===== src/rtl/spi_rom_responder.sv =====
// SPI device-side responder: receives {cmd, addr} on MOSI, fetches one 32-bit word from a
// memory port and returns it on MISO, LSB first. SCL/MOSI are oversampled in clk.
module spi_rom_responder #(
  parameter int unsigned SYNC_STAGES = 2,
  parameter int unsigned IDLE_CYCLES = 64,
  parameter logic [7:0]  READ_CMD    = 8'h0B
) (
  input  logic        clk,
  input  logic        rst,
  input  logic        scl,
  input  logic        mosi,
  output logic        miso,
  output logic [23:0] mem_addr,
  output logic        mem_req,
  input  logic [31:0] mem_rdata,
  input  logic        mem_rvalid,
  output logic        busy,
  output logic        cmd_err,
  output logic        late_err
);

  localparam int unsigned IdleW = $clog2(IDLE_CYCLES + 1);

  typedef enum logic [2:0] {StIdle, StRx, StFetch, StTx, StDiscard} state_e;

  state_e                 state_q, state_d;
  logic [SYNC_STAGES-1:0] scl_sync_q, scl_sync_d;
  logic [SYNC_STAGES-1:0] mosi_sync_q, mosi_sync_d;
  logic                   scl_q, scl_d;
  logic [IdleW-1:0]       idle_cnt_q, idle_cnt_d;
  // Holds the first 31 request bits; the 32nd completes the word combinationally.
  logic [30:0]            rx_sr_q, rx_sr_d;
  logic [5:0]             bit_cnt_q, bit_cnt_d;
  logic [31:0]            tx_sr_q, tx_sr_d;
  logic                   tx_skip_q, tx_skip_d;
  logic                   miso_q, miso_d;
  logic [23:0]            mem_addr_q, mem_addr_d;
  logic                   mem_req_q, mem_req_d;
  logic                   cmd_err_q, cmd_err_d;
  logic                   late_err_q, late_err_d;

  logic        scl_s, mosi_s, rise, fall, idle_hit;
  logic [31:0] rx_word;

  always_comb begin
    scl_sync_d  = {scl_sync_q[SYNC_STAGES-2:0], scl};
    mosi_sync_d = {mosi_sync_q[SYNC_STAGES-2:0], mosi};
    scl_s       = scl_sync_q[SYNC_STAGES-1];
    mosi_s      = mosi_sync_q[SYNC_STAGES-1];
    scl_d       = scl_s;
    rise        = scl_s & ~scl_q;
    fall        = ~scl_s & scl_q;
    rx_word     = {rx_sr_q, mosi_s};

    if (scl_s) begin
      idle_cnt_d = '0;
    end else if (idle_cnt_q == IdleW'(IDLE_CYCLES)) begin
      idle_cnt_d = idle_cnt_q;
    end else begin
      idle_cnt_d = idle_cnt_q + IdleW'(1);
    end
    idle_hit = (idle_cnt_d == IdleW'(IDLE_CYCLES));
  end

  always_comb begin
    state_d    = state_q;
    rx_sr_d    = rx_sr_q;
    bit_cnt_d  = bit_cnt_q;
    tx_sr_d    = tx_sr_q;
    tx_skip_d  = tx_skip_q;
    miso_d     = miso_q;
    mem_addr_d = mem_addr_q;
    mem_req_d  = 1'b0;
    cmd_err_d  = 1'b0;
    late_err_d = 1'b0;

    unique case (state_q)
      StIdle: begin
        if (rise) begin
          rx_sr_d   = rx_word[30:0];
          bit_cnt_d = 6'd1;
          state_d   = StRx;
        end
      end
      StRx: begin
        if (rise) begin
          rx_sr_d   = rx_word[30:0];
          bit_cnt_d = bit_cnt_q + 6'd1;
          if (bit_cnt_q == 6'd31) begin
            if (rx_word[31:24] == READ_CMD) begin
              mem_addr_d = rx_word[23:0];
              mem_req_d  = 1'b1;
              state_d    = StFetch;
            end else begin
              cmd_err_d = 1'b1;
              state_d   = StDiscard;
            end
          end
        end
      end
      StFetch: begin
        if (mem_rvalid) begin
          tx_sr_d   = mem_rdata;
          miso_d    = mem_rdata[0];
          bit_cnt_d = '0;
          // A fall in this same cycle is the end of the 32nd bit and is already consumed.
          tx_skip_d = ~fall;
          state_d   = StTx;
        end else if (fall) begin
          late_err_d = 1'b1;
          state_d    = StDiscard;
        end
      end
      StTx: begin
        if (fall) begin
          if (tx_skip_q) begin
            tx_skip_d = 1'b0;
          end else if (bit_cnt_q != 6'd31) begin
            tx_sr_d   = tx_sr_q >> 1;
            miso_d    = tx_sr_q[1];
            bit_cnt_d = bit_cnt_q + 6'd1;
          end
        end
      end
      StDiscard: miso_d = 1'b0;
      default:   state_d = StIdle;
    endcase

    if (idle_hit && (state_q != StIdle)) begin
      state_d   = StIdle;
      miso_d    = 1'b0;
      bit_cnt_d = '0;
    end
  end

  always_ff @(posedge clk) begin
    if (rst) begin
      state_q     <= StIdle;
      scl_sync_q  <= '0;
      mosi_sync_q <= '0;
      scl_q       <= 1'b0;
      idle_cnt_q  <= '0;
      rx_sr_q     <= '0;
      bit_cnt_q   <= '0;
      tx_sr_q     <= '0;
      tx_skip_q   <= 1'b0;
      miso_q      <= 1'b0;
      mem_addr_q  <= '0;
      mem_req_q   <= 1'b0;
      cmd_err_q   <= 1'b0;
      late_err_q  <= 1'b0;
    end else begin
      state_q     <= state_d;
      scl_sync_q  <= scl_sync_d;
      mosi_sync_q <= mosi_sync_d;
      scl_q       <= scl_d;
      idle_cnt_q  <= idle_cnt_d;
      rx_sr_q     <= rx_sr_d;
      bit_cnt_q   <= bit_cnt_d;
      tx_sr_q     <= tx_sr_d;
      tx_skip_q   <= tx_skip_d;
      miso_q      <= miso_d;
      mem_addr_q  <= mem_addr_d;
      mem_req_q   <= mem_req_d;
      cmd_err_q   <= cmd_err_d;
      late_err_q  <= late_err_d;
    end
  end

  assign miso     = miso_q;
  assign mem_addr = mem_addr_q;
  assign mem_req  = mem_req_q;
  assign cmd_err  = cmd_err_q;
  assign late_err = late_err_q;
  assign busy     = (state_q != StIdle);

endmodule


===== config.mk =====
export PLATFORM = ihp-sg13g2
export DESIGN_NAME = spi_rom_responder
export DESIGN_NICKNAME = d
export VERILOG_FILES = /design/src/rtl/spi_rom_responder.sv
export SDC_FILE = /design/constraint.sdc
export NUM_CORES = 1
export LEC_CHECK = 0
export BUFFER_PORTS_ARGS = -buffer_cell sg13g2_buf_1
export CAP_MARGIN = 40
export CELL_PAD_IN_SITES_DETAIL_PLACEMENT = 0
export CELL_PAD_IN_SITES_GLOBAL_PLACEMENT = 1
export CORE_ASPECT_RATIO = 0.8
export CORE_UTILIZATION = 47
export DETAILED_ROUTE_END_ITERATION = 16
export HOLD_SLACK_MARGIN = 0.03
export PLACE_DENSITY = 0.91
export RECOVER_POWER = 100
export SYNTH_ARGS = -nofsm -noshare
export SYNTH_HDL_FRONTEND = slang
export SYNTH_SLANG_ARGS = --single-unit
export TNS_END_PERCENT = 20

===== constraint.sdc =====
create_clock -name clk -period 1.5 [get_ports clk]
set_input_delay 0 -clock clk [delete_from_list [all_inputs] [get_ports clk]]
set_output_delay 0 -clock clk [all_outputs]
set_load 0.05 [all_outputs]

; Word level (Yosys, flattened, before mapping)
; Cells that the tools add are included.
[totals]
input_bits = 37
memories = 0
mem_bits_rw = 0
latch_bits = 0
out_inout_bits = 29
romBits = 0
reg_bits = 113
elab_cells = 93
[op_classes]
bitwise_logic = 10
n_eq_ne = 17
div_mod_pow = 0
n_addsub = 2
n_reduce_logical = 18
mux = 32
n_lt_le_gt_ge = 0
n_mul = 0
n_shift = 0
[ops]
columns = operator, n
row1 = two-way mux 32 bit, 4
row2 = case mux 32 bit (2 select lines), 1
row3 = two-way mux 6 bit, 6
row4 = case mux 6 bit (4 select lines), 1
row5 = two-way mux 3 bit, 6
row6 = AND reduction 5 bit, 3
row7 = == test 7 bit (second input constant), 2
row8 = two-way mux 7 bit, 2
row9 = != test 2 bit (second input constant), 7
row10 = case mux 3 bit (4 select lines), 1
row11 = two-way mux 1 bit, 9
row12 = == test 8 x 4 -> 1 bit (second input constant), 1
row13 = inverter 1 bit, 8
row14 = adder 7 x 1 -> 7 bit (second input constant), 1
row15 = AND reduction 7 bit, 1
row16 = adder 6 x 1 -> 6 bit (second input constant), 1
row17 = == test 3 x 2 -> 1 bit (second input constant), 2
row18 = == test 6 x 5 -> 1 bit (second input constant), 1
row19 = != test 6 x 5 -> 1 bit (second input constant), 1
row20 = nonzero test 3 bit, 2
row21 = OR reduction 2 bit, 3
row22 = AND reduction 4 bit, 1
row23 = nonzero test 4 bit, 1
row24 = OR reduction 4 bit, 1
row25 = other kinds (12), 13

; Logic depth before layout (Yosys ltp)
; Gate-level depths: netlist (run 1).
[logic_depth]
word_depth = 6
mapped_depth = 9
ltp_nobuf = 5

; Worst setup path before layout (run 1)
; No wires, ideal clock.
[synth_path]
path_kind = reg-to-reg
from = reg state_q[2]
to = reg bit_cnt_q[0]
required_ns = 1.370
arrival_ns = 1.117
synth_period_minus_slack_ns = 1.248
setup_ns = 0.130
slack_ns = 0.252
path_buffers = 2
stages_incl_launch_ff = 8
path_cell_list = dfrbpq_1 buf_4 nor2_1 nand2b_1 nand2b_1 o21ai_1 buf_1 nor3_1
[synth_between]
elab_chain_cells = 3
elab_cells_between_ends = 16
classes_between = 9 x eq/ne / 1 x mux / 6 x reduce/logical
[synth_lines]
columns = item, line
row1 = start: declaration, 26  ; state_e state_q, state_d;
row2 = start signal: assignment, 138  ; state_q <= StIdle;
row3 = start signal: assignment, 153  ; state_q <= state_d;
row4 = nonzero test 3 bit, n/a
row5 = net busy, 17  ; output logic busy,
row6 = logical AND 1 bit, 129  ; if (idle_hit && (state_q != StIdle)) begin
row7 = OR reduction 2 bit (no line), n/a
row8 = end signal: assignment, 159  ; bit_cnt_q <= bit_cnt_d;
row9 = end: declaration, 33  ; logic [5:0] bit_cnt_q, bit_cnt_d;
; The timed path passes the listed nets, and every way through them passes these cells.
; A chain may end at the register's enable or synchronous reset.

; Worst setup path in the final report (run 1)
[layout_path]
from = reg bit_cnt_q[1]
to = reg tx_sr_q[26]
[layout_between]
elab_chain_cells = 3
[layout_lines]
columns = item, line
row1 = != test 6 x 5 -> 1 bit, 118  ; end else if (bit_cnt_q != 6'd31) begin
row2 = != test 2 bit (no line), n/a
row3 = AND reduction 5 bit (no line), n/a
row4 = end signal: assignment, 160  ; tx_sr_q <= tx_sr_d;
row5 = end: declaration, 34  ; logic [31:0] tx_sr_q, tx_sr_d;
; Every way passes these cells.

==> impl_metrics.toml, run 1 <==
[floorplan]
std_cell_rows = 34
die_area_mm2 = 0.0327
die-width_um = 198
die_h_um = 165
boundaryPins = 66
n_tap_cell = 0
coreArea_mm2 = 0.0209
start_util = 0.478

[critical_path]
crit_family = "simple AND/OR/NAND/NOR gates"
cp_slowest_cell = "dfrbpq_1"
crit_buf_inv = 3
crit_path_end_kind = "flip-flop"
cp.arrival_ns = 1.55
path_cells = "nand3_1, buf_2, or4_1, nand3_1, buf_8, buf_2, nor2_1, nor3_1"
required_ns = 1.66
cp_max_fo = 8
crit_path_max_incr_delay_ns = 0.24
critPathKind = "flip-flop to flip-flop"
startpoint_type = "flip-flop"

[routing]
ant_nets = 0
detail_route.vias_per_cell = 5.37
detail_route.iter0.violations = 189
wirelength_um = 17000
vias = 4528
first_pass_iters = 4
drc = 0
wl_per_cell_um = 20.2

[cells_and_area]
fin_nets = 882
fin_area_mm2 = 0.0127
area_growth_pct = 27.2
antennaDiodeCount = 0
drive_gt1_frac = 0.0474
final_cell_mix = "dfrbpq_1, tiehi, buf_1, nand2_1, nor2_1"

[clock_tree]
htreeDepth = 4
clk_pin_slew_ns = 0.03
cts_buffers = 17
root_buffer = "buf_8"
clock_sinks = 112
cts_tree = "built"
clkLatencyLatePin_ns = 0.30
cts_buffer_depth = 2

[sta]
drv_fanout = 1
finClkSkew_ns = 0.00822
hold_viol = 0
rsz0062_at_grt = "false"
timing.final.crit_share = 0.928
setup_viol = 0
final_max_slew_viol_count = 0
slew_headroom = 0.875
min_period_ns = 1.39
max_freq_mhz = 719
fin_tns_setup_ns = 0
worst_slew_pin_slew_ns = 0.312

[grt]
grtUsageTotal = 0.0731
first_global_vias = 4676
grt_pass1_wl_um = 28300
grt_max_degree = 17
antenna_found_initial = 0
grt_overflow = 0

[placed_design]
gp_congestion = 0.481
placed_cell_area_mm2 = 0.0114
hpwl_um = 12900
io_buffers = 65

[synthesis]
netlist_instances = 600
synth_area_leaders = "dfrbpq_1, nand2_1, a21oi_1, nor2_1, mux2_1"
synth-seq-cells = 112
syn_avg_cell_area_um2 = 16.6
syn_area_mm2 = 0.00997
ys_types = 32
ys_seq_area_frac = 0.551
yosys_warnings = 1
yosys.area.top_type = "dfrbpq_1"
yosysTopAreaCellShare = 0.551

[hold_path]
min_path_type = "input pin to flip-flop"

[flow_run]
cap_violations = 0

[power]
power_density_mw_per_mm2 = 530
max-vdd-ir-drop_mv = 11.4
total_power_w = 0.00672
power_leakage_nw = 578

[status]
outcome = "complete, but fails checks"
violations = "max-fanout violations"
## report_power, final
group | switching [W] | internal [W] | total (W)
Clock | 0.000814 | 0.00160 | 0.00241
Sequential | 0.00000950 | 0.00406 | 0.00407
Combinational | 0.000127 | 0.000115 | 0.000243
## cells by family (layout without fill, tap and decap cells)
| group | after synthesis | after routing | share of synthesized area |
|---|---|---|---|
| AND/OR/NAND/NOR | 302 | 302 | 0.248 |
| flip-flops | 112 | 112 | 0.551 |
| AO/OA/AOI/OAI | 92 | 92 | 0.0857 |
| buffers and inverters | 57 | 189 | 0.0519 |
| XOR/XNOR | 6 | 6 | 0.00874 |
| multiplexers | 30 | 30 | 0.0546 |
| other | 1 | 112 | 0.000728 |
## tightest hold or removal path: cells and delay by family
kind | cells | cell delay (ns)
and+or+nand+nor | 2 | 0.12
muxes | 1 | 0.09
buffers and inverters | 1 | 0.05
## sequential cells by signal (all words and copies together) (netlist names)
| name | cells |
|---|---|
| mosi_sync_q | 2 |
| mem_req | 1 |
| state_q | 3 |
| bit_cnt_q | 6 |
| tx_sr_q | 31 |
| mem_addr | 24 |
| scl_sync_q | 2 |
| rx_sr_q | 31 |
| late_err | 1 |
| scl_q | 1 |
| idle_cnt_q | 7 |
| cmd_err | 1 |
| tx_skip_q | 1 |
| miso | 1 |
## Yosys cell counts
library cell and instances:
or2_1 5, nor2b_2 1, nor2_2 1, or4_1 1, nor4_1 6, inv_1 8
o21ai_1 13, and2_1 6, xor2_1 4, buf_8 4, nand3_1 9, nand2b_1 36
nand2_1 101, and3_1 1, a221oi_1 1, nor2b_1 12, or3_1 1, buf_2 13
a22oi_1 8, buf_1 28, nand2_2 1, nand3b_1 2, a21oi_1 70, buf_4 4
nand4_1 2, xnor2_1 2, nor2_1 78, nor3_1 38, tiehi 1, nor4_2 1
dfrbpq_1 112, mux2_1 30
## timing repair
action	CTS	global route
hold endpoints to repair	36	0
resized for setup	0	3
endpoints found under the setup margin	0	5
setup buffers	0	0
hold buffers	35	0
## metal layers
metal   track usage  wire length [µm]  part of all wire
Metal5            0                 7           0.00041
Metal3        0.113              7340              0.43
Metal2        0.189              9440              0.55
Metal4            0               221             0.013
## per-stage QoR
| step | worst slack [ns] | hold slack, ns | instances | util |
|---|---|---|---|---|
| 2_1_floorplan | 0.252 | 0.0901 | 711 | - |
| 4_1_cts | 0.0958 | 0.0478 | 843 | 0.608 |
| 6_report | 0.108 | 0.0454 | 843 | 0.608 |
| 3_3_place_gp | 0.178 | 0.149 | 791 | 0.545 |
| 3_5_place_dp | 0.121 | 0.151 | 791 | 0.545 |
| 5_1_grt | 0.00581 | 0.0654 | 843 | 0.608 |
## final timing paths
path                   from              to  slack (ns)  cells after the start
min reg2reg  mosi_sync_q[0]  mosi_sync_q[1]        0.26                      1
min            mem_rdata[1]      tx_sr_q[1]        0.05                      4
max            bit_cnt_q[1]     tx_sr_q[26]        0.11                      8
max reg2reg    bit_cnt_q[1]     tx_sr_q[26]        0.11                      8
## final cells by class
class,count,area (µm²)
fill,1087,8170
inverter,8,43.5
clock buffer,17,749
sequential,112,5490
timing repair buffer,164,1630
multi-input combinational,430,3960
tie,112,813
(Power assumes the default switching activity.)
==> inputs of run 2 (changes only) <==
--- a/config.mk
+++ b/config.mk
@@ -10,10 +10,11 @@
 export CELL_PAD_IN_SITES_DETAIL_PLACEMENT = 0
 export CELL_PAD_IN_SITES_GLOBAL_PLACEMENT = 1
 export CORE_ASPECT_RATIO = 0.8
-export CORE_UTILIZATION = 47
+export CORE_UTILIZATION = 42
 export DETAILED_ROUTE_END_ITERATION = 16
+export GPL_TIMING_DRIVEN = 0
 export HOLD_SLACK_MARGIN = 0.03
-export PLACE_DENSITY = 0.91
+export PLACE_DENSITY = 0.86
 export RECOVER_POWER = 100
 export SYNTH_ARGS = -nofsm -noshare
 export SYNTH_HDL_FRONTEND = slang
==> constraint.sdc (replaced) <==
create_clock -name clk -period 1.2 [get_ports clk]
set_input_delay 0 -clock clk [delete_from_list [all_inputs] [get_ports clk]]
set_output_delay 0 -clock clk [all_outputs]
set_load 0.05 [all_outputs]
==> impl_metrics.toml, run 2 (same netlist as run 1, synthesis figures left out) <==
[power]
power_density_mw_per_mm2 = 599
total_power_w = 0.00846
max-vdd-ir-drop_mv = 29.5
power_leakage_nw = 676

[status]
outcome = "complete, but fails checks"
violations = "max-fanout violations, negative setup slack"

[critical_path]
r2r_end = "mem_addr[22]"
startpoint_type = "flip-flop"
rrSetupSlack_ns = -0.22
crit_family = "simple AND/OR/NAND/NOR gates"
cp_slowest_cell = "nor4_2"
crit_path_end_kind = "flip-flop"
cp_common_cell = "buf_16"
cp_max_fo = 8
required_ns = 1.37
crit_buf_inv = 5
rr_startpoint = "bit_cnt_q[0]"
r2r_cells = 10
crit_path_max_incr_delay_ns = 0.23
critPathKind = "flip-flop to flip-flop"
path_cells = "nand3_1, buf_4, or3_1, nor4_2, buf_8, buf_16, buf_16, buf_16, nand2_2, a21oi_2"
cp.arrival_ns = 1.59

[clock_tree]
htreeDepth = 4
clock_sinks = 112
cts_buffers = 17
clkLatencyLatePin_ns = 0.30
cts_buffer_depth = 2
clk_pin_slew_ns = 0.03
cts_tree = "built"
root_buffer = "buf_8"

[floorplan]
die-width_um = 207
die_area_mm2 = 0.0358
n_tap_cell = 0
coreArea_mm2 = 0.0234
start_util = 0.426
boundaryPins = 66
std_cell_rows = 36
die_h_um = 173

[cells_and_area]
drive_gt1_frac = 0.170
final_cell_mix = "buf_1, tiehi, dfrbpq_1, nand2_1, nor2_1"
area_growth_pct = 41.7
final_common_cell = "buf_1"
antennaDiodeCount = 0
fin_area_mm2 = 0.0141
fin_nets = 941

[placed_design]
gp_congestion = 0.472
io_buffers = 63
pre_cts_ws_ns = -0.755
placed_cell_area_mm2 = 0.0115
hpwl_um = 14100

[sta]
timing.final.crit_share = 1.18
whs_ns = 0.0506
setup_viol = 89
fin_tns_setup_ns = -9.36
rsz0062_at_grt = "true"
layout_setup_ws_ns = -0.217
hold_viol = 0
finClkSkew_ns = 0.00778
slew_headroom = 0.902
final_max_slew_viol_count = 0
min_period_ns = 1.42
worst_slew_pin_slew_ns = 0.246
max_freq_mhz = 706
drv_fanout = 1

[grt]
first_global_vias = 5034
antenna_found_initial = 0
grt_overflow = 0
grt_max_degree = 17
grt_pass1_wl_um = 31500
grtUsageTotal = 0.0758

[hold_path]
holdPathStages = 3
min_path_type = "input pin to flip-flop"
min_delay_worst_endpoint = "scl_q"
min-delay-start = "rst"

[flow_run]
cap_violations = 0

[routing]
vias = 4767
detail_route.vias_per_cell = 5.28
wl_per_cell_um = 21.8
first_pass_iters = 4
drc = 0
detail_route.iter0.violations = 249
ant_nets = 0
wirelength_um = 19700
-- run 2: final cells by class --
| class | count | area [µm²] |
|---|---|---|
| Fill cell | 1211 | 9260 |
| Sequential cell | 112 | 5500 |
| Multi-Input combinational cell | 430 | 4300 |
| Timing Repair Buffer | 179 | 2150 |
| Tie cell | 112 | 813 |
| Clock buffer | 17 | 749 |
| Buffer | 44 | 562 |
| Inverter | 8 | 45.4 |
-- run 2: worst min-delay path: cells and delay by family --
kind	cells	cell delay (ns)
buffers and inverters	2	0.27
AND/OR/NAND/NOR	1	0.04
-- run 2: worst max path at each step --
stage / cells after the start / start / slack [ns] / end
after CTS: 11 / bit_cnt_q[0] / -0.24 / mem_addr[20]
final: 10 / bit_cnt_q[0] / -0.22 / mem_addr[22]
after global placement: 9 / bit_cnt_q[0] / -0.17 / mem_addr[13]
after floorplan: 9 / bit_cnt_q[0] / -0.001 / mem_addr[19]
after detailed placement: 12 / bit_cnt_q[0] / -0.75 / mem_addr[21]
after global routing: 10 / bit_cnt_q[0] / -0.31 / mem_addr[15]
-- run 2: metal layers --
metal	GRT usage	up-vias	wire length, µm	share of wire
Metal1	-	2575	-	-
Metal2	0.192	2109	10700	0.54
Metal5	0	-	0	0
Metal3	0.119	83	8480	0.43
Metal4	0.000762	0	477	0.024
-- run 2: stage by stage --
step,util,cells
final,0.604,902
after global routing,0.604,902
after CTS,0.589,890
after detailed placement,0.492,811
after global placement,0.480,774
after floorplan,-,711
-- run 2: where the power goes --
group / total, W / internal, W / switching (W)
Clock: 0.00303 / 0.00200 / 0.00103
Combinational: 0.000351 / 0.000166 / 0.000185
Sequential: 0.00509 / 0.00508 / 0.0000111
-- run 2: repair_timing --
item / in CTS / in global routing
hold buffers: 35 / 0
pin swaps: 26 / 24
hold endpoints to repair: 35 / 0
setup buffers: 31 / 13
setup endpoints to repair: 98 / 98
gates resized for setup: 128 / 48
==> inputs of run 3 (changes only) <==
--- a/config.mk
+++ b/config.mk
@@ -15,7 +15,6 @@
 export GPL_TIMING_DRIVEN = 0
 export HOLD_SLACK_MARGIN = 0.03
 export PLACE_DENSITY = 0.86
-export RECOVER_POWER = 100
 export SYNTH_ARGS = -nofsm -noshare
 export SYNTH_HDL_FRONTEND = slang
 export SYNTH_SLANG_ARGS = --single-unit
==> impl_metrics.toml, run 3 (same netlist as run 1, synthesis figures left out) <==
[status]
outcome = "complete, but fails checks"
violations = "max-fanout violations, negative setup slack"

[cells_and_area]
drive_gt1_frac = 0.172
antennaDiodeCount = 0
fillers = 1209
final_util = 0.604
final_common_cell = "buf_1"
area_growth_pct = 41.8
fin_nets = 941
final_cell_mix = "buf_1, tiehi, dfrbpq_1, nand2_1, nor2_1"

[grt]
grt_overflow = 0
grt_pass1_wl_um = 31500
grtUsageTotal = 0.0758
grt_max_degree = 17
first_global_vias = 5034
antenna_found_initial = 0

[placed_design]
hpwl_um = 14100
gp_congestion = 0.472
io_buffers = 63

[floorplan]
coreArea_mm2 = 0.0234
boundaryPins = 66
std_cell_rows = 36
die-width_um = 207
die_area_mm2 = 0.0358
n_tap_cell = 0
die_h_um = 173
start_util = 0.426

[clock_tree]
htreeDepth = 4
clkLatencyLatePin_ns = 0.30
clk_pin_slew_ns = 0.03
cts_buffer_depth = 2
clock_sinks = 112
root_buffer = "buf_8"
cts_tree = "built"
cts_buffers = 17

[critical_path]
rr_startpoint = "bit_cnt_q[0]"
r2r_end = "mem_addr[22]"
critPathKind = "flip-flop to flip-flop"
critical_path.endpoint = "mem_addr[22]"
required_ns = 1.37
cp.arrival_ns = 1.58
crit_start = "bit_cnt_q[0]"
startpoint_type = "flip-flop"
rrSetupSlack_ns = -0.21
r2r_cells = 10
cp_max_fo = 8
crit_path_end_kind = "flip-flop"

[sta]
min_period_ns = 1.41
fin_tns_setup_ns = -7.80
final_max_slew_viol_count = 0
timing.final.crit_share = 1.17
rsz0062_at_grt = "true"
max_freq_mhz = 711
setup_viol = 88
slew_headroom = 0.898
hold_viol = 0
drv_fanout = 1
worst_slew_pin_slew_ns = 0.256
layout_setup_ws_ns = -0.207
finClkSkew_ns = 0.00769

[power]
power_density_mw_per_mm2 = 599
max-vdd-ir-drop_mv = 29.5
total_power_w = 0.00847
power_leakage_nw = 676

[routing]
wirelength_um = 19700
wl_per_cell_um = 21.8
detail_route.iter0.violations = 238
first_pass_iters = 4
drc = 0
vias = 4743
ant_nets = 0
detail_route.vias_per_cell = 5.26

[hold_path]
min_path_type = "input pin to flip-flop"

[flow_run]
cap_violations = 0
[run 3: changes by cell type in the layout (fill, tap and decap cells not counted)]
cell,change
nor2_1,-1
buf_4,+1
buf_1,-1
nor2_2,+1
[run 3: timing repair]
action	in CTS	in global routing
hold buffers	35	0
gates cloned	0	0
endpoints found under the setup margin	98	98
pin swaps	26	24
gates resized for setup	128	48
hold endpoints to repair	35	0
setup buffers	31	13
[run 3: worst max-delay path, cell delays in order (launching register included)]
cell and delay [ns]:
dfrbpq_1 0.19, nand3_1 0.12, buf_4 0.11, or3_1 0.16
nor4_2 0.23, buf_8 0.14, buf_16 0.07, buf_16 0.06
buf_16 0.07, nand2_2 0.05, a21oi_2 0.07
[run 3: through the flow]
stage	area, µm²	std cells	hold slack, ns	setup WS, ns
floorplan	10800	711	0.0901	-0.00140
global placement	11200	774	0.152	-0.175
detailed placement	11500	811	0.154	-0.755
CTS	13800	890	0.0599	-0.241
global route	14100	902	0.0908	-0.314
finish	14100	902	0.0518	-0.207
[run 3: worst min-delay path by stage]
stage,from,to,slack (ns),cells after the start
after floorplan,mosi,mosi_sync_q[0],0.09,1
after global placement,mosi,mosi_sync_q[0],0.15,2
after detailed placement,mosi,mosi_sync_q[0],0.15,2
after CTS,rst,tx_sr_q[14],0.06,3
after global routing,rst,tx_sr_q[2],0.09,3
final,rst,scl_q,0.05,3
[run 3: where the power goes]
part	internal, W	switching [W]
clock network	0.00200	0.00103
logic	0.000166	0.000186
registers	0.00508	0.0000111
[run 3: routing by layer]
| metal | GRT usage | wire [µm] | up-vias | part of all wire |
|---|---|---|---|---|
| Metal1 | - | - | 2573 | - |
| Metal2 | 0.192 | 10800 | 2090 | 0.55 |
| Metal3 | 0.119 | 8450 | 80 | 0.43 |
| Metal4 | 0.000762 | 442 | 0 | 0.022 |
| Metal5 | 0 | 0 | - | 0 |
[run 3: final cells by class]
class                      count  area, µm²  area share
tie                          112        813      0.0575
sequential                   112       5500       0.389
multi-input combinational    430       4310       0.305
buffer                        44        570      0.0403
timing repair buffer         179       2150       0.152
inverter                       8       45.4     0.00321
clock buffer                  17        749      0.0530
